<file path="config.mk">
export PLATFORM = asap7
export DESIGN_NAME = reg_scoreboard_flat
export DESIGN_NICKNAME = d
export VERILOG_FILES = /design/src/rtl/reg_scoreboard_pkg.sv /design/src/rtl/reg_scoreboard_if.sv /design/src/rtl/reg_scoreboard_arb.sv /design/src/rtl/reg_scoreboard.sv /design/src/flat_wrapper.sv
export SDC_FILE = /design/constraint.sdc
export NUM_CORES = 1
export LEC_CHECK = 0
export BUFFER_PORTS_ARGS = -buffer_cell BUFx2_ASAP7_75t_R
export CORE_MARGIN = 2
export CORE_UTILIZATION = 55
export CORNER = BC
export CTS_BUF_LIST = BUFx4_ASAP7_75t_R BUFx8_ASAP7_75t_R
export CTS_CLUSTER_SIZE = 14
export DETAILED_ROUTE_END_ITERATION = 16
export GPL_ROUTABILITY_DRIVEN = 1
export GPL_TIMING_DRIVEN = 0
export PLACE_DENSITY = 0.78
export SETUP_SLACK_MARGIN = 30.0
export SLEW_MARGIN = 20
export SYNTH_ARGS = -nofsm -noshare
export SYNTH_HDL_FRONTEND = slang
export SYNTH_SLANG_ARGS = --single-unit
</file>
<file path="constraint.sdc">
# times in ps, capacitances in fF
create_clock -name clk -period 360 [get_ports clk]
set_input_delay 18 -clock clk [delete_from_list [all_inputs] [get_ports clk]]
set_output_delay 18 -clock clk [all_outputs]
set_load 10 [all_outputs]
</file>
<file path="src/rtl/reg_scoreboard_pkg.sv">
// Shared types and widths for the register-hazard scoreboard and its
// writeback arbiter.
package scoreboard_pkg;
  localparam int REG_IDX_W = 5;
  localparam int PEND_W    = 2;

  typedef enum logic {WB_EX = 1'b0, WB_MEM = 1'b1} wb_src_t;
  typedef logic [PEND_W-1:0] pend_t;
endpackage

</file>
<file path="src/rtl/reg_scoreboard_if.sv">
// Decode, writeback and register-file port bundle of the scoreboard.
interface reg_scoreboard_if #(
  parameter int BITSIZE = 32
);
  import scoreboard_pkg::*;

  logic                 id_req_i;
  logic [REG_IDX_W-1:0] id_rs1_i;
  logic [REG_IDX_W-1:0] id_rs2_i;
  logic                 id_rs1_used_i;
  logic                 id_rs2_used_i;
  logic [REG_IDX_W-1:0] id_rd_i;
  logic                 id_rd_used_i;
  logic                 id_issue_i;
  logic                 id_access_o;
  logic                 ex_wb_req_i;
  logic                 mem_wb_req_i;
  logic [REG_IDX_W-1:0] ex_wb_rd_i;
  logic [REG_IDX_W-1:0] mem_wb_rd_i;
  logic [BITSIZE-1:0]   ex_wb_data_i;
  logic [BITSIZE-1:0]   mem_wb_data_i;
  logic                 ex_wb_gnt_o;
  logic                 mem_wb_gnt_o;
  logic                 rf_we_o;
  logic [REG_IDX_W-1:0] rf_waddr_o;
  logic [BITSIZE-1:0]   rf_wdata_o;
  logic                 flush_i;
  logic [31:0]          stall_cnt_o;

  modport slave (
    input  id_req_i, id_rs1_i, id_rs2_i, id_rs1_used_i, id_rs2_used_i,
           id_rd_i, id_rd_used_i, id_issue_i,
           ex_wb_req_i, mem_wb_req_i, ex_wb_rd_i, mem_wb_rd_i,
           ex_wb_data_i, mem_wb_data_i, flush_i,
    output id_access_o, ex_wb_gnt_o, mem_wb_gnt_o,
           rf_we_o, rf_waddr_o, rf_wdata_o, stall_cnt_o
  );

  modport master (
    output id_req_i, id_rs1_i, id_rs2_i, id_rs1_used_i, id_rs2_used_i,
           id_rd_i, id_rd_used_i, id_issue_i,
           ex_wb_req_i, mem_wb_req_i, ex_wb_rd_i, mem_wb_rd_i,
           ex_wb_data_i, mem_wb_data_i, flush_i,
    input  id_access_o, ex_wb_gnt_o, mem_wb_gnt_o,
           rf_we_o, rf_waddr_o, rf_wdata_o, stall_cnt_o
  );
endinterface

</file>
<file path="src/rtl/reg_scoreboard_arb.sv">
// Two-requester round-robin arbiter; grant is combinational, the priority
// pointer moves to the loser whenever a grant is given.
module rr_arbiter2
  import scoreboard_pkg::*;
(
  input  logic       clk,
  input  logic       reset_i,
  input  logic [1:0] req_i,
  output logic [1:0] gnt_o,
  output wb_src_t    sel_o
);
  logic rr_q, rr_d;

  always_comb begin
    gnt_o = 2'b00;
    sel_o = WB_EX;
    rr_d  = rr_q;
    if (!reset_i) begin
      if (req_i[0] && (!req_i[1] || !rr_q)) begin
        gnt_o = 2'b01;
        sel_o = WB_EX;
        rr_d  = 1'b1;
      end else if (req_i[1]) begin
        gnt_o = 2'b10;
        sel_o = WB_MEM;
        rr_d  = 1'b0;
      end
    end
  end

  always_ff @(posedge clk) begin
    if (reset_i) rr_q <= 1'b0;
    else         rr_q <= rr_d;
  end
endmodule

</file>
<file path="src/rtl/reg_scoreboard.sv">
// Per-register pending-write scoreboard gating decode register access, plus
// the shared register-file write port fed by the EX/MEM writeback paths.
module reg_scoreboard
  import scoreboard_pkg::*;
#(
  parameter int BITSIZE = 32,
  parameter int NREGS   = 32,
  parameter int PEND_W  = scoreboard_pkg::PEND_W
) (
  input  logic             clk,
  input  logic             reset_i,
  reg_scoreboard_if.slave  bus
);
  localparam logic [PEND_W-1:0] PEND_MAX = {PEND_W{1'b1}};

  logic [PEND_W-1:0] pend_q [NREGS];
  logic [PEND_W-1:0] pend_d [NREGS];
  logic [31:0]       stall_q, stall_d;

  logic                 access;
  logic                 issue_fire;
  logic [1:0]           gnt;
  wb_src_t              sel;
  logic [REG_IDX_W-1:0] wb_rd;
  logic [BITSIZE-1:0]   wb_data;
  logic                 retire;

  rr_arbiter2 u_arb (
    .clk     (clk),
    .reset_i (reset_i),
    .req_i   ({bus.mem_wb_req_i, bus.ex_wb_req_i}),
    .gnt_o   (gnt),
    .sel_o   (sel)
  );

  always_comb begin
    wb_rd   = (sel == WB_MEM) ? bus.mem_wb_rd_i   : bus.ex_wb_rd_i;
    wb_data = (sel == WB_MEM) ? bus.mem_wb_data_i : bus.ex_wb_data_i;
    // Writes to x0 are consumed by the grant but never reach the file.
    retire  = (|gnt) && (wb_rd != '0);
  end

  assign bus.ex_wb_gnt_o  = gnt[0];
  assign bus.mem_wb_gnt_o = gnt[1];
  assign bus.rf_we_o      = retire;
  assign bus.rf_waddr_o   = wb_rd;
  assign bus.rf_wdata_o   = wb_data;

  always_comb begin
    access = bus.id_req_i && !reset_i;
    if (bus.id_rs1_used_i && bus.id_rs1_i != '0 && pend_q[bus.id_rs1_i] != '0) access = 1'b0;
    if (bus.id_rs2_used_i && bus.id_rs2_i != '0 && pend_q[bus.id_rs2_i] != '0) access = 1'b0;
    if (bus.id_rd_used_i  && bus.id_rd_i  != '0 && pend_q[bus.id_rd_i] == PEND_MAX) access = 1'b0;
    issue_fire = bus.id_issue_i && access && bus.id_rd_used_i && (bus.id_rd_i != '0);
  end

  assign bus.id_access_o = access;
  assign bus.stall_cnt_o = stall_q;

  always_comb begin
    logic inc, dec;
    inc    = 1'b0;
    dec    = 1'b0;
    pend_d = pend_q;
    for (int r = 1; r < NREGS; r++) begin
      inc = issue_fire && (bus.id_rd_i == REG_IDX_W'(r));
      dec = retire && (wb_rd == REG_IDX_W'(r));
      if (bus.flush_i)                          pend_d[r] = '0;
      else if (inc && !dec)                     pend_d[r] = pend_q[r] + 1'b1;
      else if (dec && !inc && pend_q[r] != '0)  pend_d[r] = pend_q[r] - 1'b1;
    end
  end

  always_comb begin
    stall_d = stall_q;
    if (bus.id_req_i && !access && stall_q != 32'hFFFF_FFFF) stall_d = stall_q + 32'd1;
  end

  always_ff @(posedge clk) begin
    if (reset_i) begin
      for (int r = 0; r < NREGS; r++) pend_q[r] <= '0;
      stall_q <= '0;
    end else begin
      pend_q  <= pend_d;
      stall_q <= stall_d;
    end
  end
endmodule

</file>
<file path="src/flat_wrapper.sv">
// flat-port wrapper written by rule: the top's interface ports become plain ports
module reg_scoreboard_flat import scoreboard_pkg::*;
#(
  parameter int BITSIZE = 32,
  parameter int NREGS   = 32,
  parameter int PEND_W  = scoreboard_pkg::PEND_W
)
  (clk, reset_i, bus_id_req_i, bus_id_rs1_i, bus_id_rs2_i, bus_id_rs1_used_i, bus_id_rs2_used_i, bus_id_rd_i, bus_id_rd_used_i, bus_id_issue_i, bus_ex_wb_req_i, bus_mem_wb_req_i, bus_ex_wb_rd_i, bus_mem_wb_rd_i, bus_ex_wb_data_i, bus_mem_wb_data_i, bus_flush_i, bus_id_access_o, bus_ex_wb_gnt_o, bus_mem_wb_gnt_o, bus_rf_we_o, bus_rf_waddr_o, bus_rf_wdata_o, bus_stall_cnt_o);
  reg_scoreboard_if #(.BITSIZE(BITSIZE)) bus_i ();
  input  logic clk;
  input  logic reset_i;
  input wire logic [$bits(bus_i.id_req_i)-1:0] bus_id_req_i;
  input wire logic [$bits(bus_i.id_rs1_i)-1:0] bus_id_rs1_i;
  input wire logic [$bits(bus_i.id_rs2_i)-1:0] bus_id_rs2_i;
  input wire logic [$bits(bus_i.id_rs1_used_i)-1:0] bus_id_rs1_used_i;
  input wire logic [$bits(bus_i.id_rs2_used_i)-1:0] bus_id_rs2_used_i;
  input wire logic [$bits(bus_i.id_rd_i)-1:0] bus_id_rd_i;
  input wire logic [$bits(bus_i.id_rd_used_i)-1:0] bus_id_rd_used_i;
  input wire logic [$bits(bus_i.id_issue_i)-1:0] bus_id_issue_i;
  input wire logic [$bits(bus_i.ex_wb_req_i)-1:0] bus_ex_wb_req_i;
  input wire logic [$bits(bus_i.mem_wb_req_i)-1:0] bus_mem_wb_req_i;
  input wire logic [$bits(bus_i.ex_wb_rd_i)-1:0] bus_ex_wb_rd_i;
  input wire logic [$bits(bus_i.mem_wb_rd_i)-1:0] bus_mem_wb_rd_i;
  input wire logic [$bits(bus_i.ex_wb_data_i)-1:0] bus_ex_wb_data_i;
  input wire logic [$bits(bus_i.mem_wb_data_i)-1:0] bus_mem_wb_data_i;
  input wire logic [$bits(bus_i.flush_i)-1:0] bus_flush_i;
  output wire logic [$bits(bus_i.id_access_o)-1:0] bus_id_access_o;
  output wire logic [$bits(bus_i.ex_wb_gnt_o)-1:0] bus_ex_wb_gnt_o;
  output wire logic [$bits(bus_i.mem_wb_gnt_o)-1:0] bus_mem_wb_gnt_o;
  output wire logic [$bits(bus_i.rf_we_o)-1:0] bus_rf_we_o;
  output wire logic [$bits(bus_i.rf_waddr_o)-1:0] bus_rf_waddr_o;
  output wire logic [$bits(bus_i.rf_wdata_o)-1:0] bus_rf_wdata_o;
  output wire logic [$bits(bus_i.stall_cnt_o)-1:0] bus_stall_cnt_o;
  assign bus_i.id_req_i = bus_id_req_i;
  assign bus_i.id_rs1_i = bus_id_rs1_i;
  assign bus_i.id_rs2_i = bus_id_rs2_i;
  assign bus_i.id_rs1_used_i = bus_id_rs1_used_i;
  assign bus_i.id_rs2_used_i = bus_id_rs2_used_i;
  assign bus_i.id_rd_i = bus_id_rd_i;
  assign bus_i.id_rd_used_i = bus_id_rd_used_i;
  assign bus_i.id_issue_i = bus_id_issue_i;
  assign bus_i.ex_wb_req_i = bus_ex_wb_req_i;
  assign bus_i.mem_wb_req_i = bus_mem_wb_req_i;
  assign bus_i.ex_wb_rd_i = bus_ex_wb_rd_i;
  assign bus_i.mem_wb_rd_i = bus_mem_wb_rd_i;
  assign bus_i.ex_wb_data_i = bus_ex_wb_data_i;
  assign bus_i.mem_wb_data_i = bus_mem_wb_data_i;
  assign bus_i.flush_i = bus_flush_i;
  assign bus_id_access_o = bus_i.id_access_o;
  assign bus_ex_wb_gnt_o = bus_i.ex_wb_gnt_o;
  assign bus_mem_wb_gnt_o = bus_i.mem_wb_gnt_o;
  assign bus_rf_we_o = bus_i.rf_we_o;
  assign bus_rf_waddr_o = bus_i.rf_waddr_o;
  assign bus_rf_wdata_o = bus_i.rf_wdata_o;
  assign bus_stall_cnt_o = bus_i.stall_cnt_o;
  reg_scoreboard #(.BITSIZE(BITSIZE), .NREGS(NREGS), .PEND_W(PEND_W)) u_core (.clk(clk), .reset_i(reset_i), .bus(bus_i));
endmodule
</file>
<file path="asap7_excerpts/config.mk">
# Excerpt of asap7/config.mk
# The design's config.mk overrides what is set with ?=.
export DONT_USE_CELLS          = *x1p*_ASAP7* *xp*_ASAP7*
export DONT_USE_CELLS          += SDF* ICG*
export PLACE_DENSITY ?= 0.60
export MIN_ROUTING_LAYER       ?= M2
export MIN_CLK_ROUTING_LAYER   ?= M4
export MAX_ROUTING_LAYER       ?= M7
</file>
<file path="asap7_excerpts/tech.lef">
# Excerpt of asap7/lef/asap7_tech_1x_201209.lef
LAYER M1
  TYPE ROUTING ;
  DIRECTION VERTICAL ;
  PITCH 0.036 ;
  WIDTH 0.018 ;
END M1
LAYER M2
  TYPE ROUTING ;
  DIRECTION HORIZONTAL ;
  WIDTH 0.018 ;
  PITCH 0.045 0.036 ;
END M2
LAYER M3
  TYPE ROUTING ;
  DIRECTION VERTICAL ;
  PITCH 0.036 ;
  WIDTH 0.018 ;
END M3
LAYER M4
  TYPE ROUTING ;
  DIRECTION HORIZONTAL ;
  PITCH 0.048 ;
  WIDTH 0.024 ;
END M4
LAYER M5
  TYPE ROUTING ;
  DIRECTION VERTICAL ;
  PITCH 0.048 ;
  WIDTH 0.024 ;
END M5
LAYER M6
  TYPE ROUTING ;
  DIRECTION HORIZONTAL ;
  PITCH 0.064 ;
  WIDTH 0.032 ;
END M6
LAYER M7
  TYPE ROUTING ;
  DIRECTION VERTICAL ;
  PITCH 0.064 ;
  WIDTH 0.032 ;
  TYPE ROUTING ;
  DIRECTION VERTICAL ;
END M7
# Excerpt of asap7/lef/asap7sc7p5t_28_R_1x_220121a.lef
SITE asap7sc7p5t
  CLASS CORE ;
  SIZE 0.054 BY 0.270 ;
END asap7sc7p5t
</file>
<file path="asap7_excerpts/setRC.tcl">
# Excerpt of asap7/setRC.tcl
# kohm/um and fF/um, for estimates until the routed wires are extracted.
set_layer_rc -layer M2 -resistance 4.62311E-02 -capacitance 1.84542E-01
set_layer_rc -layer M3 -resistance 3.63251E-02 -capacitance 1.53955E-01
set_layer_rc -layer M4 -resistance 2.03083E-02 -capacitance 1.89434E-01
set_layer_rc -layer M5 -resistance 1.93005E-02 -capacitance 1.71593E-01
set_layer_rc -layer M6 -resistance 1.18619E-02 -capacitance 1.76146E-01
set_layer_rc -layer M7 -resistance 1.25311E-02 -capacitance 1.47030E-01
set_wire_rc -signal -resistance 3.23151E-02 -capacitance 1.73323E-01
set_wire_rc -clock -resistance 5.13971E-02 -capacitance 1.44549E-01
</file>
<file path="asap7_excerpts/cells.lib">
/* An excerpt, not the whole library; the values are those that the flow read. Cells: for some kinds
   of gate, the type with the most instances after synthesis of run 1. Some cells of the worst setup
   path after synthesis of run 1 are included. Some of that path's arcs have their delay table, with
   only the index points near the path's slews and loads. The other tables are samples, cut to their
   first index points. Units and nominal conditions, the same in each file, are given once.
   Everything else is left out. */
/* asap7/lib/NLDM/asap7sc7p5t_AO_RVT_FF_nldm_211120.lib.gz */
library (asap7sc7p5t_AO_RVT_FF_nldm_211120) {
  delay_model : table_lookup;
  capacitive_load_unit (1,ff);
  leakage_power_unit : "1pW";
  time_unit : "1ps";
  voltage_unit : "1V";
  input_threshold_pct_fall : 50;
  input_threshold_pct_rise : 50;
  nom_temperature : 0;
  nom_voltage : 0.77;
  output_threshold_pct_fall : 50;
  output_threshold_pct_rise : 50;
  slew_lower_threshold_pct_fall : 10;
  slew_lower_threshold_pct_rise : 10;
  slew_upper_threshold_pct_fall : 90;
  slew_upper_threshold_pct_rise : 90;
  operating_conditions (PVT_0P77V_0C) {
    process : 1;
    temperature : 0;
    voltage : 0.77;
  }
  lu_table_template (delay_template_7x7_x1) {
    variable_1 : input_net_transition;
    variable_2 : total_output_net_capacitance;
  }
  cell (AO21x1_ASAP7_75t_R) {
    area : 0.08748;
    leakage_power () {
      value : 82.0151;
    }
    pin (Y) {
      direction : output;
      function : "(A1 * A2) + (B)";
    }
    pin (A1) {
      direction : input;
      capacitance : 0.620008;
    }
    pin (A2) {
      direction : input;
      capacitance : 0.634173;
    }
    pin (B) {
      direction : input;
      capacitance : 0.634463;
    }
  }
  cell (AOI21x1_ASAP7_75t_R) {
    area : 0.11664;
    pin (Y) {
      direction : output;
      function : "(!A1 * !B) + (!A2 * !B)";
      timing () {
        related_pin : "A2";
        timing_sense : negative_unate;
        timing_type : combinational;
        cell_rise (delay_template_7x7_x1) {
          index_1 ("10, 20, 40");
          index_2 ("2.88, 5.76");
          values ( \
            "14.3608, 21.6687", \
            "16.7629, 24.143", \
            "20.4805, 28.7235" \
          );
        }
      }
    }
    pin (A1) {
      direction : input;
      capacitance : 1.23979;
    }
    pin (A2) {
      direction : input;
      capacitance : 1.08977;
    }
    pin (B) {
      direction : input;
      capacitance : 1.24162;
    }
  }
}
/* asap7/lib/NLDM/asap7sc7p5t_INVBUF_RVT_FF_nldm_220122.lib.gz */
library (asap7sc7p5t_INVBUF_RVT_FF_nldm_211120) {
  lu_table_template (delay_template_7x7_x1) {
    variable_1 : input_net_transition;
    variable_2 : total_output_net_capacitance;
  }
  cell (BUFx2_ASAP7_75t_R) {
    area : 0.0729;
    pin (Y) {
      direction : output;
      function : "A";
      timing () {
        related_pin : "A";
        timing_sense : positive_unate;
        timing_type : combinational;
        cell_fall (delay_template_7x7_x1) {
          index_1 ("5, 10, 20");
          index_2 ("5.76, 11.52");
          values ( \
            "19.421, 26.363", \
            "21.0313, 27.9712", \
            "24.1683, 31.066" \
          );
        }
      }
    }
    pin (A) {
      direction : input;
      capacitance : 0.577042;
    }
  }
  cell (INVx1_ASAP7_75t_R) {
    area : 0.04374;
    leakage_power () {
      value : 32.6162;
    }
    pin (Y) {
      direction : output;
      function : "!A";
    }
    pin (A) {
      direction : input;
      capacitance : 0.683716;
    }
  }
}
/* asap7/lib/NLDM/asap7sc7p5t_SIMPLE_RVT_FF_nldm_211120.lib.gz */
library (asap7sc7p5t_SIMPLE_RVT_FF_nldm_250407) {
  lu_table_template (delay_template_7x7) {
    variable_1 : input_net_transition;
    variable_2 : total_output_net_capacitance;
  }
  cell (NAND2x1_ASAP7_75t_R) {
    area : 0.08748;
    pin (Y) {
      direction : output;
      function : "(!A) + (!B)";
      timing () {
        related_pin : "B";
        timing_sense : negative_unate;
        timing_type : combinational;
        cell_rise (delay_template_7x7) {
          index_1 ("10, 20");
          index_2 ("0.72, 1.44, 2.88");
          values ( \
            "7.80387, 9.91639, 13.8902", \
            "10.0462, 12.84, 17.2648" \
          );
        }
      }
    }
    pin (A) {
      direction : input;
      capacitance : 1.07898;
    }
    pin (B) {
      direction : input;
      capacitance : 1.08055;
    }
  }
  cell (OR4x1_ASAP7_75t_R) {
    area : 0.10206;
    pin (Y) {
      direction : output;
      function : "(A) + (B) + (C) + (D)";
      timing () {
        related_pin : "B";
        timing_sense : positive_unate;
        timing_type : combinational;
        cell_fall (delay_template_7x7) {
          index_1 ("40, 80");
          index_2 ("1.44, 2.88, 5.76");
          values ( \
            "33.656, 38.4304, 46.4657", \
            "39.7957, 44.6894, 52.8877" \
          );
        }
      }
    }
    pin (A) {
      direction : input;
      capacitance : 0.65693;
    }
    pin (B) {
      direction : input;
      capacitance : 0.613645;
    }
    pin (C) {
      direction : input;
      capacitance : 0.612334;
    }
    pin (D) {
      direction : input;
      capacitance : 0.630443;
    }
  }
}
/* asap7/lib/NLDM/asap7sc7p5t_SEQ_RVT_FF_nldm_220123.lib */
library (asap7sc7p5t_SEQ_RVT_FF_nldm_220123) {
  lu_table_template (delay_template_7x7) {
    variable_1 : input_net_transition;
    variable_2 : total_output_net_capacitance;
  }
  power_lut_template (passive_power_template_7x1) {
    variable_1 : input_transition_time;
  }
  cell (DFFHQNx1_ASAP7_75t_R) {
    area : 0.2916;
    leakage_power () {
      value : 150.698;
    }
    pin (QN) {
      direction : output;
      function : "IQN";
      timing () {
        related_pin : "CLK";
        timing_sense : non_unate;
        timing_type : rising_edge;
        cell_fall (delay_template_7x7) {
          index_1 ("5, 10");
          index_2 ("2.88, 5.76");
          values ( \
            "41.5655, 50.4255", \
            "43.095, 51.954" \
          );
        }
      }
    }
    pin (CLK) {
      direction : input;
      capacitance : 0.52201;
      internal_power () {
        when : "(!D * !QN)";
        fall_power (passive_power_template_7x1) {
          index_1 ("5, 10");
          values ( \
            "0.729938, 0.724046" \
          );
        }
      }
    }
    pin (D) {
      direction : input;
      capacitance : 0.62135;
    }
    ff (IQN,IQNN) {
      clocked_on : "CLK";
      next_state : "!D";
    }
  }
}
</file>
# The excerpt's cells in the synthesized netlist of run 1
synth_cells_by_type:
  columns: ["cell", "count", "total_area_um2"]
  rows:
  - ["INVx1", 127, 5.555]
  - ["DFFHQNx1", 95, 27.702]
  - ["AO21x1", 90, 7.873]
  - ["NAND2x1", 84, 7.348]
  - ["BUFx2", 70, 5.103]
  - ["OR4x1", 61, 6.226]
  - ["AOI21x1", 15, 1.750]
  - ["other types (36)", 625, 70.582]
  - ["total", 1167, 132.139]

# Worst setup path after synthesis of run 1, arc by arc
# No wires, ideal clock.
synth_path_start:
  kind: "register to register"
  launch_clk_at_ps: 0.0
synth_path_arcs:
  columns: ["cell", "arc", "edges", "input_slew_ps", "fanout", "output_load_fF", "arc_delay_ps"]
  rows:
  - ["DFFHQNx1", "CLK->QN", "rise->fall", 0.0, 4, 3.23, 41.1]
  - ["AND2x2", "A->Y", "fall->fall", 26.4, 2, 1.26, 21.2]
  - ["OR3x1", "C->Y", "fall->fall", 7.3, 2, 1.67, 23.4]
  - ["BUFx2", "A->Y", "fall->fall", 13.2, 10, 8.04, 24.8]
  - ["AOI21x1", "A2->Y", "fall->rise", 22.8, 6, 3.67, 19.3]
  - ["INVx1", "A->Y", "rise->fall", 28.0, 7, 13.58, 41.8]
  - ["OR4x1", "B->Y", "fall->fall", 68.9, 6, 5.55, 50.5]
  - ["NOR2x1", "B->Y", "fall->rise", 34.3, 6, 3.81, 22.5]
  - ["INVx1", "A->Y", "rise->fall", 30.9, 3, 1.81, 13.0]
  - ["OR5x1", "E->Y", "fall->fall", 16.0, 1, 1.08, 34.8]
  - ["NAND2x1", "B->Y", "fall->rise", 13.5, 1, 0.65, 8.4]
  - ["OR3x1", "A->Y", "rise->rise", 10.4, 1, 0.62, 11.2]
synth_capture:
  t_arrival_ps: 312.0
  required_time_ps: 344.9
  slack_ps: 33.0

==> reports/results.txt, run 1 <==
Vias in the first global route = 10.9k
M2 WL = 1480 µm
RSZ-0062 raised after global routing = true
Routed wire per std cell = 2.98 µm
GRT Resource Usage Total = 0.131
Post-Syn Area = 132 µm²
Final Total Pwr = 971 µW
Post-route setup slack = 33.2 ps
Register area share after synthesis = 0.210
Post-layout util = 0.652
Synth area leader = DFFHQNx1
Crit-path max cell delay = 52 ps
Min Tclk post-route = 327 ps
DP HPWL = 3410 µm
Count leader, synth = INVx1
Top-Level Pins = 172
Core ar. = 234 µm²
Placed Area = 147 µm²
Die X = 19.5 µm
Yosys cell types = 43
Global-route wire length before repair = 6340 µm
Final hold slack = 6.18 ps
Final cell count without fillers = 1,481
DR pass1 iterations = 4
Pwr per Cell Area = 6380 nW/µm²
Cells after synthesis = 1,167
Post-Route Skew = 5.97 ps
Largest net degree at the start of global routing = 20
Layout overhead on the synthesized area = 15.2%
Routed Antenna Nets = 0
# rows = 56
Yosys warnings = 1
Dpl ws = 24.4 ps
Final wirelength = 4410 µm
Initial drt markers = 400
Chip Height = 19.5 µm
Layout fillers = 1,348
Worst Path Required = 406 ps
Yosys top cell area share = 0.210
Routed wl M3 = 1990 µm
# setup viols final = 0
#FFs+latches synth = 95
Share of layout cells above drive strength 1 = 0.402
Slew HR = 0.750
Top post-synthesis cells by count = INVx1 (127), DFFHQNx1 (95), AO21x1 (90), NAND2x1 (84), OR3x1 (77)
Total Neg Setup Slack = 0 ps
CP delay by family, top = simple AND/OR/NAND/NOR gates
Ant. Diodes = 0
# H-tree levels = 3
Worst VDD drop = 2.31 mV
Critical path fanouts, max = 10
Num CTS Buffers = 9
Crit path from = u_core.pend_q[34]
Final period util = 0.908
Port bufs = 164
Initial core utilization = 0.566
Detail Route M4 WL = 804 µm
Fin area = 152 µm²
Peak Freq = 3060 MHz
Inst Count DP = 1,443
Post-Synthesis Mean Instance Area = 0.113 µm²
CP bufs+invs = 2
Post-synthesis net count = 1,266
Asr flop ratio synth = 0
CTS clk-pin slew, worst paths = 27 ps
Sink Count = 95
Vias/cell = 8.69
CP Capture Type = flip-flop
Hold Crit Class = in -> reg
Gpl congestion = 0.709
Worst r2r src = u_core.pend_q[34]
CP Cell Sequence = AND2x2 > AOI211x1 > OR4x1 > OA211x2 > OA33x2 > AOI22x1 > BUFx3 > BUFx4f > AND4x2 > AND5x1 > OR3x2
Routed via count = 12.9k
CP Launch Type = flip-flop
Ys flop type = DFFHQNx1
Max Transition Viols Final = 0
CP Class = reg -> reg
Hold wc startpoint = reset_i
Pleak = 98.4 nW
Status = completed
Clock Path Buffers = 2
Worst skew pair latency = 55 ps
Slowest CP cell = DFFHQNx2
DRC = 0
Final Hold Fails = 0
Main area contributors after synthesis = DFFHQNx1 (21%), AO21x1 (6.0%), NAND2x1 (5.6%)
GRT Residual Overflow = 0
# Max-Cap Violations = 0
Die area = 380 µm²
CTS tree = built
Crit path DAT = 373 ps
Worst-Margin Slew = 80.1 ps
Clk root buf = BUFx4
Final net count = 1,463
[report_power, final]
group / total (mW) / switching [mW] / internal, mW
sequential: 0.398 / 0.00107 / 0.397
combinational: 0.314 / 0.206 / 0.108
clock: 0.260 / 0.178 / 0.0817
total: 0.971 / 0.385 / 0.586
[final cells by class]
class	count	area (µm²)	share of cell area
Tap cell	112	3.27	0.0214
Buffer	90	7.26	0.0477
Clock inverter	7	1.66	0.0109
Clock buffer	9	0.919	0.00603
Inverter	127	5.58	0.0367
Timing Repair Buffer	186	13.8	0.0908
Multi-Input combinational cell	855	91.9	0.604
Sequential cell	95	27.8	0.183
[path summary, 6_finish.rpt]
kind                           endpoint  slack [ps]  depth (start not counted)
max                   u_core.pend_q[44]          33                         11
min          u_core.bus.stall_cnt_o[30]           6                          4
max reg2reg           u_core.pend_q[44]          33                         11
min reg2reg  u_core.bus.stall_cnt_o[31]          39                          1
[kinds of logic after synthesis]
| kind of cell | Yosys count | synth area share |
|---|---|---|
| buffers and inverters | 217 | 0.0968 |
| DFF | 95 | 0.210 |
| xor gates and xnor gates | 6 | 0.00728 |
| AOI/OAI and AO/OA | 301 | 0.289 |
| and+or+nand+nor | 548 | 0.398 |
[sequential cells by signal, summed over array words and instances, names as in the netlist]
signal and cells:
u_core.pend_q 62, u_core.bus.stall_cnt_o 32, u_core.u_arb.rr_q 1
[routing by layer]
metal	up-vias	share of wire	track usage
M1	4683	-	-
M2	6712	0.33	0.298
M3	1330	0.45	0.254
M4	142	0.18	0.0593
M5	8	0.029	0.0279
M6	2	0.00068	0
M7	-	0.0011	0.00162
[tightest hold or removal path: cells and delay by family]
family	cells	cell delay, ps
buffers and inverters	2	33
AND/OR/NAND/NOR	2	20
[cells in the final DEF (no fill, tap or decap), types with 15 or more instances in the layout]
master	Yosys	final
AO21x1	90	90
DFFHQNx1	95	87
OR5x1	25	25
OA21x2	29	29
AND3x1	54	54
OR4x1	61	60
AND5x1	21	21
AND2x2	75	75
BUFx2	70	238
NOR2x1	52	52
BUFx3	12	29
AND4x1	32	31
AOI221x1	29	29
OAI21x1	21	21
OR2x2	32	32
OA211x2	54	54
AOI21x1	15	15
INVx1	127	125
OR3x1	77	77
NAND2x1	84	82
[what timing repair did]
action                                  in CTS  in global routing
gates resized for setup                      6                 11
cloned                                       0                  0
setup buffers                                5                 12
endpoints found under the hold margin        5                  0
pin swaps                                    2                  3
endpoints found under the setup margin       4                 18
hold buffers                                 5                  0
No activity file was read; power rests on OpenSTA's default activity.
==> run 2, diff against run 1 <==
--- a/config.mk
+++ b/config.mk
@@ -6,15 +6,17 @@
 export NUM_CORES = 1
 export LEC_CHECK = 0
 export BUFFER_PORTS_ARGS = -buffer_cell BUFx2_ASAP7_75t_R
+export CELL_PAD_IN_SITES_DETAIL_PLACEMENT = 0
+export CELL_PAD_IN_SITES_GLOBAL_PLACEMENT = 1
 export CORE_MARGIN = 2
-export CORE_UTILIZATION = 55
+export CORE_UTILIZATION = 45
 export CORNER = BC
 export CTS_BUF_LIST = BUFx4_ASAP7_75t_R BUFx8_ASAP7_75t_R
 export CTS_CLUSTER_SIZE = 14
 export DETAILED_ROUTE_END_ITERATION = 16
 export GPL_ROUTABILITY_DRIVEN = 1
 export GPL_TIMING_DRIVEN = 0
-export PLACE_DENSITY = 0.78
+export PLACE_DENSITY = 0.83
 export SETUP_SLACK_MARGIN = 30.0
 export SLEW_MARGIN = 20
 export SYNTH_ARGS = -nofsm -noshare
==> reports/results.txt, run 2 (synthesis gave the netlist of run 1 again) <==
Hold Path Depth = 4 (unchanged)
Clock Path Buffers = 2 (unchanged)
Max Transition Viols Final = 0 (unchanged)
Sink Count = 95 (unchanged)
Top-Level Pins = 172 (unchanged)
Post-layout util = 0.531 (-0.121)
Slowest CP cell = DFFHQNx2
Final wirelength = 4550 µm (+3.2%)
Worst VDD drop = 1.92 mV (-17%)
# setup viols final = 0 (unchanged)
Share of layout cells above drive strength 1 = 0.401 (-0.000437)
CP Launch Type = flip-flop
Ant. Diodes = 0 (unchanged)
Largest net degree at the start of global routing = 17 (-15%)
Routed wire per std cell = 3.05 µm (+2.5%)
CP Class = reg -> reg
Most common cell after layout, fill and taps aside = BUFx2
Die area = 447 µm² (+17%)
R2r worst-path depth = 11 (unchanged)
Clk root buf = BUFx4
GRT Resource Usage Total = 0.116 (-0.0152)
Final period util = 0.909 (+0.00168)
Initial core utilization = 0.463 (-0.103)
Most frequent cells in the layout = BUFx2 (236), INVx1 (122), AO21x1 (90)
DP HPWL = 3560 µm (+4.5%)
Vias in the first global route = 10.8k (-0.40%)
Crit path DAT = 371 ps (-2 ps)
# H-tree levels = 3 (unchanged)
Final net count = 1,462 (-0.068%)
Worst skew pair latency = 54 ps (about the same)
Total Neg Setup Slack = 0 ps (unchanged)
Crit-path max cell delay = 55 ps (+3 ps)
Layout fillers = 1,649 (+22%)
Peak Freq = 3050 MHz (-0.19%)
Fin area = 152 µm² (-0.36%)
Routed via count = 12.9k (+0.47%)
Chip Height = 21.1 µm (+8.4%)
Reg2reg end = u_core.pend_q[56]
Final Hold Fails = 0 (unchanged)
Routed Antenna Nets = 0 (unchanged)
CP Cell Sequence = AND3x1 > AOI211x1 > OR4x1 > OA211x2 > OA33x2 > AO22x2 > BUFx6f > BUFx4f > OR4x1 > OA33x2 > OAI21x1
CP Capture Type = flip-flop
RSZ-0062 raised after global routing = true
Die X = 21.1 µm (+8.4%)
Max reg flops = 62 (unchanged)
DR pass1 iterations = 6 (+2)
Global-route wire length before repair = 6500 µm (+2.6%)
Pleak = 97.9 nW (-0.44%)
Slew HR = 0.747 (-0.00254)
# Max-Cap Violations = 0 (unchanged)
Core ar. = 286 µm² (+22%)
Vias/cell = 8.67 (-0.27%)
Port bufs = 164 (unchanged)
Min Tclk post-route = 327 ps (+0.606 ps)
Final cell count without fillers = 1,492 (+0.74%)
Register area = 27.8 µm² (about the same)
Pwr per Cell Area = 6280 nW/µm² (-1.6%)
GRT Residual Overflow = 0 (unchanged)
Area occupied by multi-input gates = 91.8 µm² (-0.16%)
DRC = 0 (unchanged)
Largest register by flop count = u_core.pend_q
CTS tree = built
Critical path fanouts, max = 10 (unchanged)
Worst-Margin Slew = 80.9 ps (+0.814 ps)
Reg2Reg Setup Slack = 33 ps (about the same)
Initial drt markers = 359 (-10%)
Hold wc startpoint = bus_ex_wb_req_i
Endpoint, Worst Hold = u_core.u_arb.rr_q
Layout overhead on the synthesized area = 14.8%
Hold Crit Class = in -> reg
Worst r2r src = u_core.pend_q[33]
Dpl ws = 22.6 ps (-1.79 ps)
# rows = 62 (+11%)
Inst Count DP = 1,455 (+0.83%)
Num CTS Buffers = 9 (unchanged)
CTS clk-pin slew, worst paths = 28 ps (about the same)
Status = completed
Post-Route Skew = 5.70 ps (-0.272 ps)
Gpl congestion = 0.679 (-4.2%)
Post-route setup slack = 32.6 ps (-0.606 ps)
Worst Path Required = 404 ps (-2 ps)
Placed Area = 148 µm² (+0.24%)
## run 2: cell types whose count changed in the layout (fill, tap and decap cells not counted), moves of 2 or more
cell / previous run / this run
INVx1: 125 / 122
INVx2: 2 / 5
CKINVDCx6p67: 2 / 0
INVx3: 1 / 3
BUFx2: 238 / 236
## run 2: stage by stage
stage,total power [mW],hold WS [ps]
2_1_floorplan,0.637,25.7
3_3_place_gp,0.716,38.2
3_5_place_dp,0.716,38.6
4_1_cts,0.947,8.12
5_1_grt,0.973,7.02
6_report,0.952,7.20
## run 2: routing by layer
| layer | track usage | wire length (µm) | up-vias |
|---|---|---|---|
| M6 | 0.000136 | 3 | 2 |
| M7 | 0.00125 | 5 | - |
| M1 | - | - | 4682 |
| M3 | 0.230 | 2100 | 1214 |
| M2 | 0.252 | 1550 | 6788 |
| M4 | 0.0394 | 617 | 245 |
| M5 | 0.0434 | 278 | 6 |
## run 2: worst max path at each step
stage | startpoint | to | slack, ps
global placement | u_core.bus.stall_cnt_o[0] | u_core.bus.stall_cnt_o[0] | 23
floorplan | u_core.u_arb.rr_q | u_core.pend_q[42] | 33
global route | u_core.u_arb.rr_q | u_core.pend_q[42] | 27
detailed placement | u_core.bus.stall_cnt_o[0] | u_core.bus.stall_cnt_o[0] | 23
finish | u_core.pend_q[33] | u_core.pend_q[56] | 33
CTS | u_core.bus.stall_cnt_o[3] | u_core.bus.stall_cnt_o[23] | 33
## run 2: final cells by class
type,instances,share of cell area
Clock inverter,6,0.00481
Buffer,90,0.0479
Clock buffer,10,0.00721
Tap cell,124,0.0238
Inverter,127,0.0371
Sequential cell,95,0.183
Multi-Input combinational cell,855,0.605
Timing Repair Buffer,185,0.0909
## run 2: timing repair
item / in CTS / in global routing
resized for setup: 11 / 7
pin swaps: 1 / 3
endpoints found under the hold margin: 5 / 0
setup endpoints to repair: 8 / 15
setup buffers: 6 / 10
hold buffers: 5 / 0
## run 2: report_power, final
group,switching [mW],leakage [nW],internal (mW)
Clock,0.157,1.22,0.0841
Combinational,0.205,80.7,0.108
Sequential,0.000922,16.0,0.396
Total,0.363,97.9,0.589
## run 2: worst max-delay path: cells and delay by family (launching register included)
kind | cells | cell delay (ps)
AOI/OAI and AO/OA | 6 | 129
buffers and inverters | 2 | 41
DFF | 1 | 55
and+or+nand+nor | 3 | 83
==> run 3, diff against run 2 <==
--- a/config.mk
+++ b/config.mk
@@ -15,10 +15,11 @@
 export CTS_CLUSTER_SIZE = 14
 export DETAILED_ROUTE_END_ITERATION = 16
 export GPL_ROUTABILITY_DRIVEN = 1
-export GPL_TIMING_DRIVEN = 0
 export PLACE_DENSITY = 0.83
 export SETUP_SLACK_MARGIN = 30.0
 export SLEW_MARGIN = 20
 export SYNTH_ARGS = -nofsm -noshare
 export SYNTH_HDL_FRONTEND = slang
+export SYNTH_HIERARCHICAL = 1
+export SYNTH_MINIMUM_KEEP_SIZE = 0
 export SYNTH_SLANG_ARGS = --single-unit
==> reports/results.txt, run 3 <==
Status = completed
Asr flop ratio synth = 0 (unchanged)
Final net count = 1,358 (-7.1%)
Final Total Pwr = 935 µW (-1.9%)
Yosys top cell area share = 0.224 (+0.0140)
CP Launch Type = flip-flop
GRT Resource Usage Total = 0.0955 (-0.0206)
Post-Route Skew = 5.09 ps (-0.608 ps)
CTS clk-pin slew, worst paths = 28 ps (about the same)
Adder-Cell Fraction of Synth Area = 0 (unchanged)
# Max-Cap Violations = 0 (unchanged)
Count leader, synth = INVx1
Initial drt markers = 346 (-3.6%)
Critical path fanouts, max = 28 (+18)
Worst r2r src = u_core/pend_q[47]
#FFs+latches synth = 95 (unchanged)
Worst skew pair latency = 53 ps (about the same)
DP HPWL = 2790 µm (-22%)
Gpl congestion = 0.608 (-11%)
Max reg flops = 62 (unchanged)
Slew HR = 0.462 (-0.285)
Crit path DAT = 369 ps (-2 ps)
CTS tree = built
Clk root buf = BUFx4
DR pass1 iterations = 4 (-2)
Register area = 28.1 µm² (+0.94%)
Layout fillers = 1,509 (-8.5%)
Routed Antenna Nets = 0 (unchanged)
Register area share after synthesis = 0.224 (+0.0140)
Peak Freq = 3050 MHz (-0.22%)
Core ar. = 268 µm² (-6.3%)
Final Hold Fails = 0 (unchanged)
Post-synthesis net count = 1,187 (-6.2%)
DRC = 0 (unchanged)
Sink Count = 95 (unchanged)
Yosys warnings = 34 (+33)
Synth area leader = DFFHQNx1
Main area contributors after synthesis = DFFHQNx1 (22%), OA211x2 (8.4%), AND2x2 (6.0%)
Worst-Margin Slew = 172 ps (+91.4 ps)
Simple-gate portion of the synthesized area = 0.359 (-0.0387)
Max Transition Viols Final = 0 (unchanged)
Chip Height = 20.6 µm (-2.6%)
Hold wc startpoint = reset_i
Vias in the first global route = 9,444 (-13%)
RSZ-0062 raised after global routing = false
Largest register by flop count = u_core/pend_q
Area occupied by multi-input gates = 84.4 µm² (-8.0%)
Global-route wire length before repair = 5230 µm (-20%)
Routed wl M3 = 1550 µm (-26%)
Post-synthesis compound-gate area fraction = 0.317 (+0.0283)
Yosys cell types = 41 (-4.7%)
Routed via count = 11.0k (-15%)
Post-route setup slack = 31.9 ps (-0.709 ps)
Reg2Reg Setup Slack = 32 ps (about the same)
Post-Syn Area = 124 µm² (-6.3%)
# H-tree levels = 3 (unchanged)
Initial core utilization = 0.463 (about the same)
Crit path from = u_core/pend_q[47]
# setup viols final = 0 (unchanged)
Pleak = 96.9 nW (-1.1%)
Largest family of logic cells by synthesized area = simple AND/OR/NAND/NOR gates
Top-Level Pins = 172 (unchanged)
Post-layout util = 0.533 (+0.00230)
Worst Path Required = 401 ps (-3 ps)
Min Tclk post-route = 328 ps (+0.709 ps)
Xor/xnor share of the synthesized area = 0.00518 (-0.00210)
Clock Path Buffers = 2 (unchanged)
Most frequent cells in the layout = BUFx2 (175), INVx1 (105), OA211x2 (89)
Cells after synthesis = 1,088 (-6.8%)
Detail Route M4 WL = 612 µm (-0.81%)
Final period util = 0.911 (+0.00197)
Top post-synthesis cells by count = INVx1 (108), DFFHQNx1 (95), OA211x2 (89), AND2x2 (85), NAND2x1 (84)
Die X = 20.6 µm (-2.6%)
Worst VDD drop = 2.37 mV (+23%)
Most common cell after layout, fill and taps aside = BUFx2
Layout overhead on the synthesized area = 15.3%
Port bufs = 171 (+4.3%)
CP Class = reg -> reg
Num CTS Buffers = 9 (unchanged)
Hold Crit Class = in -> reg
Die area = 424 µm² (-5.1%)
Vias/cell = 7.92 (-8.7%)
M2 WL = 1290 µm (-17%)
Dpl ws = 18.0 ps (-4.62 ps)
# rows = 60 (-3.2%)
GRT Residual Overflow = 0 (unchanged)
CP Capture Type = flip-flop
Pwr per Cell Area = 6550 nW/µm² (+4.3%)
Share of layout cells above drive strength 1 = 0.447 (+0.0457)
Routed wire per std cell = 2.55 µm (-17%)
Post-Synthesis Mean Instance Area = 0.114 µm² (+0.53%)
Ant. Diodes = 0 (unchanged)
Largest net degree at the start of global routing = 42 (+25)
Total Neg Setup Slack = 0 ps (unchanged)
Final wirelength = 3530 µm (-23%)
Ys flop type = DFFHQNx1
## run 3: final timing paths
kind	depth (start not counted)	end
hold reg to reg	1	u_core/bus.stall_cnt_o[31]
setup / recovery	10	u_core/pend_q[16]
hold / removal	4	u_core/bus.stall_cnt_o[31]
setup reg to reg	10	u_core/pend_q[16]
## run 3: layer usage
| metal | GRT usage | share of wire | vias to the layer above |
|---|---|---|---|
| M1 | - | - | 4253 |
| M2 | 0.209 | 0.37 | 5761 |
| M3 | 0.174 | 0.44 | 860 |
| M4 | 0.0668 | 0.17 | 81 |
| M5 | 0.0196 | 0.022 | 2 |
| M6 | 0 | 0 | 2 |
| M7 | 0 | 0 | - |
## run 3: report_power, final
group          switching (mW)  internal [mW]
combinational           0.178          0.102
clock                   0.174         0.0819
sequential            0.00159          0.397
## run 3: cell families (layout without fill, tap and decap cells)
kind of cell | Yosys count | count (layout)
XOR/XNOR | 4 | 4
AO/OA/AOI/OAI | 330 | 330
flip-flops | 95 | 95
buffers and inverters | 198 | 374
AND/OR/NAND/NOR | 461 | 461
## run 3: stage by stage
stage | hold WS [ps] | area (µm²) | instances
after floorplan | 12.7 | 124 | 1088
after global placement | 35.8 | 136 | 1326
after detailed placement | 36.9 | 136 | 1326
after CTS | 6.38 | 140 | 1353
after global routing | 6.89 | 143 | 1384
final | 7.96 | 143 | 1384
## run 3: critical path, stage by stage, from the launching register on
cell and delay, ps:
DFFHQNx1 52, INVx1 20, OA21x2 20, OR4x1 27, AO221x1 23, OA221x2 29
OR5x1 38, BUFx3 28, OA21x2 33, OR3x1 22, AOI21x1 9
## run 3: repair_timing
item	CTS	global route
hold buffers	5	0
setup endpoints to repair	10	15
pin swaps	1	3
endpoints found under the hold margin	8	0
gates resized for setup	15	19
cloned	0	0
setup buffers	6	31
## run 3: layout make-up
cell class                 count  area share
clock inverter                 7      0.0103
inverter                     110      0.0343
sequential                    95       0.197
timing repair buffer         248       0.137
multi-input combinational    795       0.591
tap                          120      0.0245
clock buffer                   9     0.00643
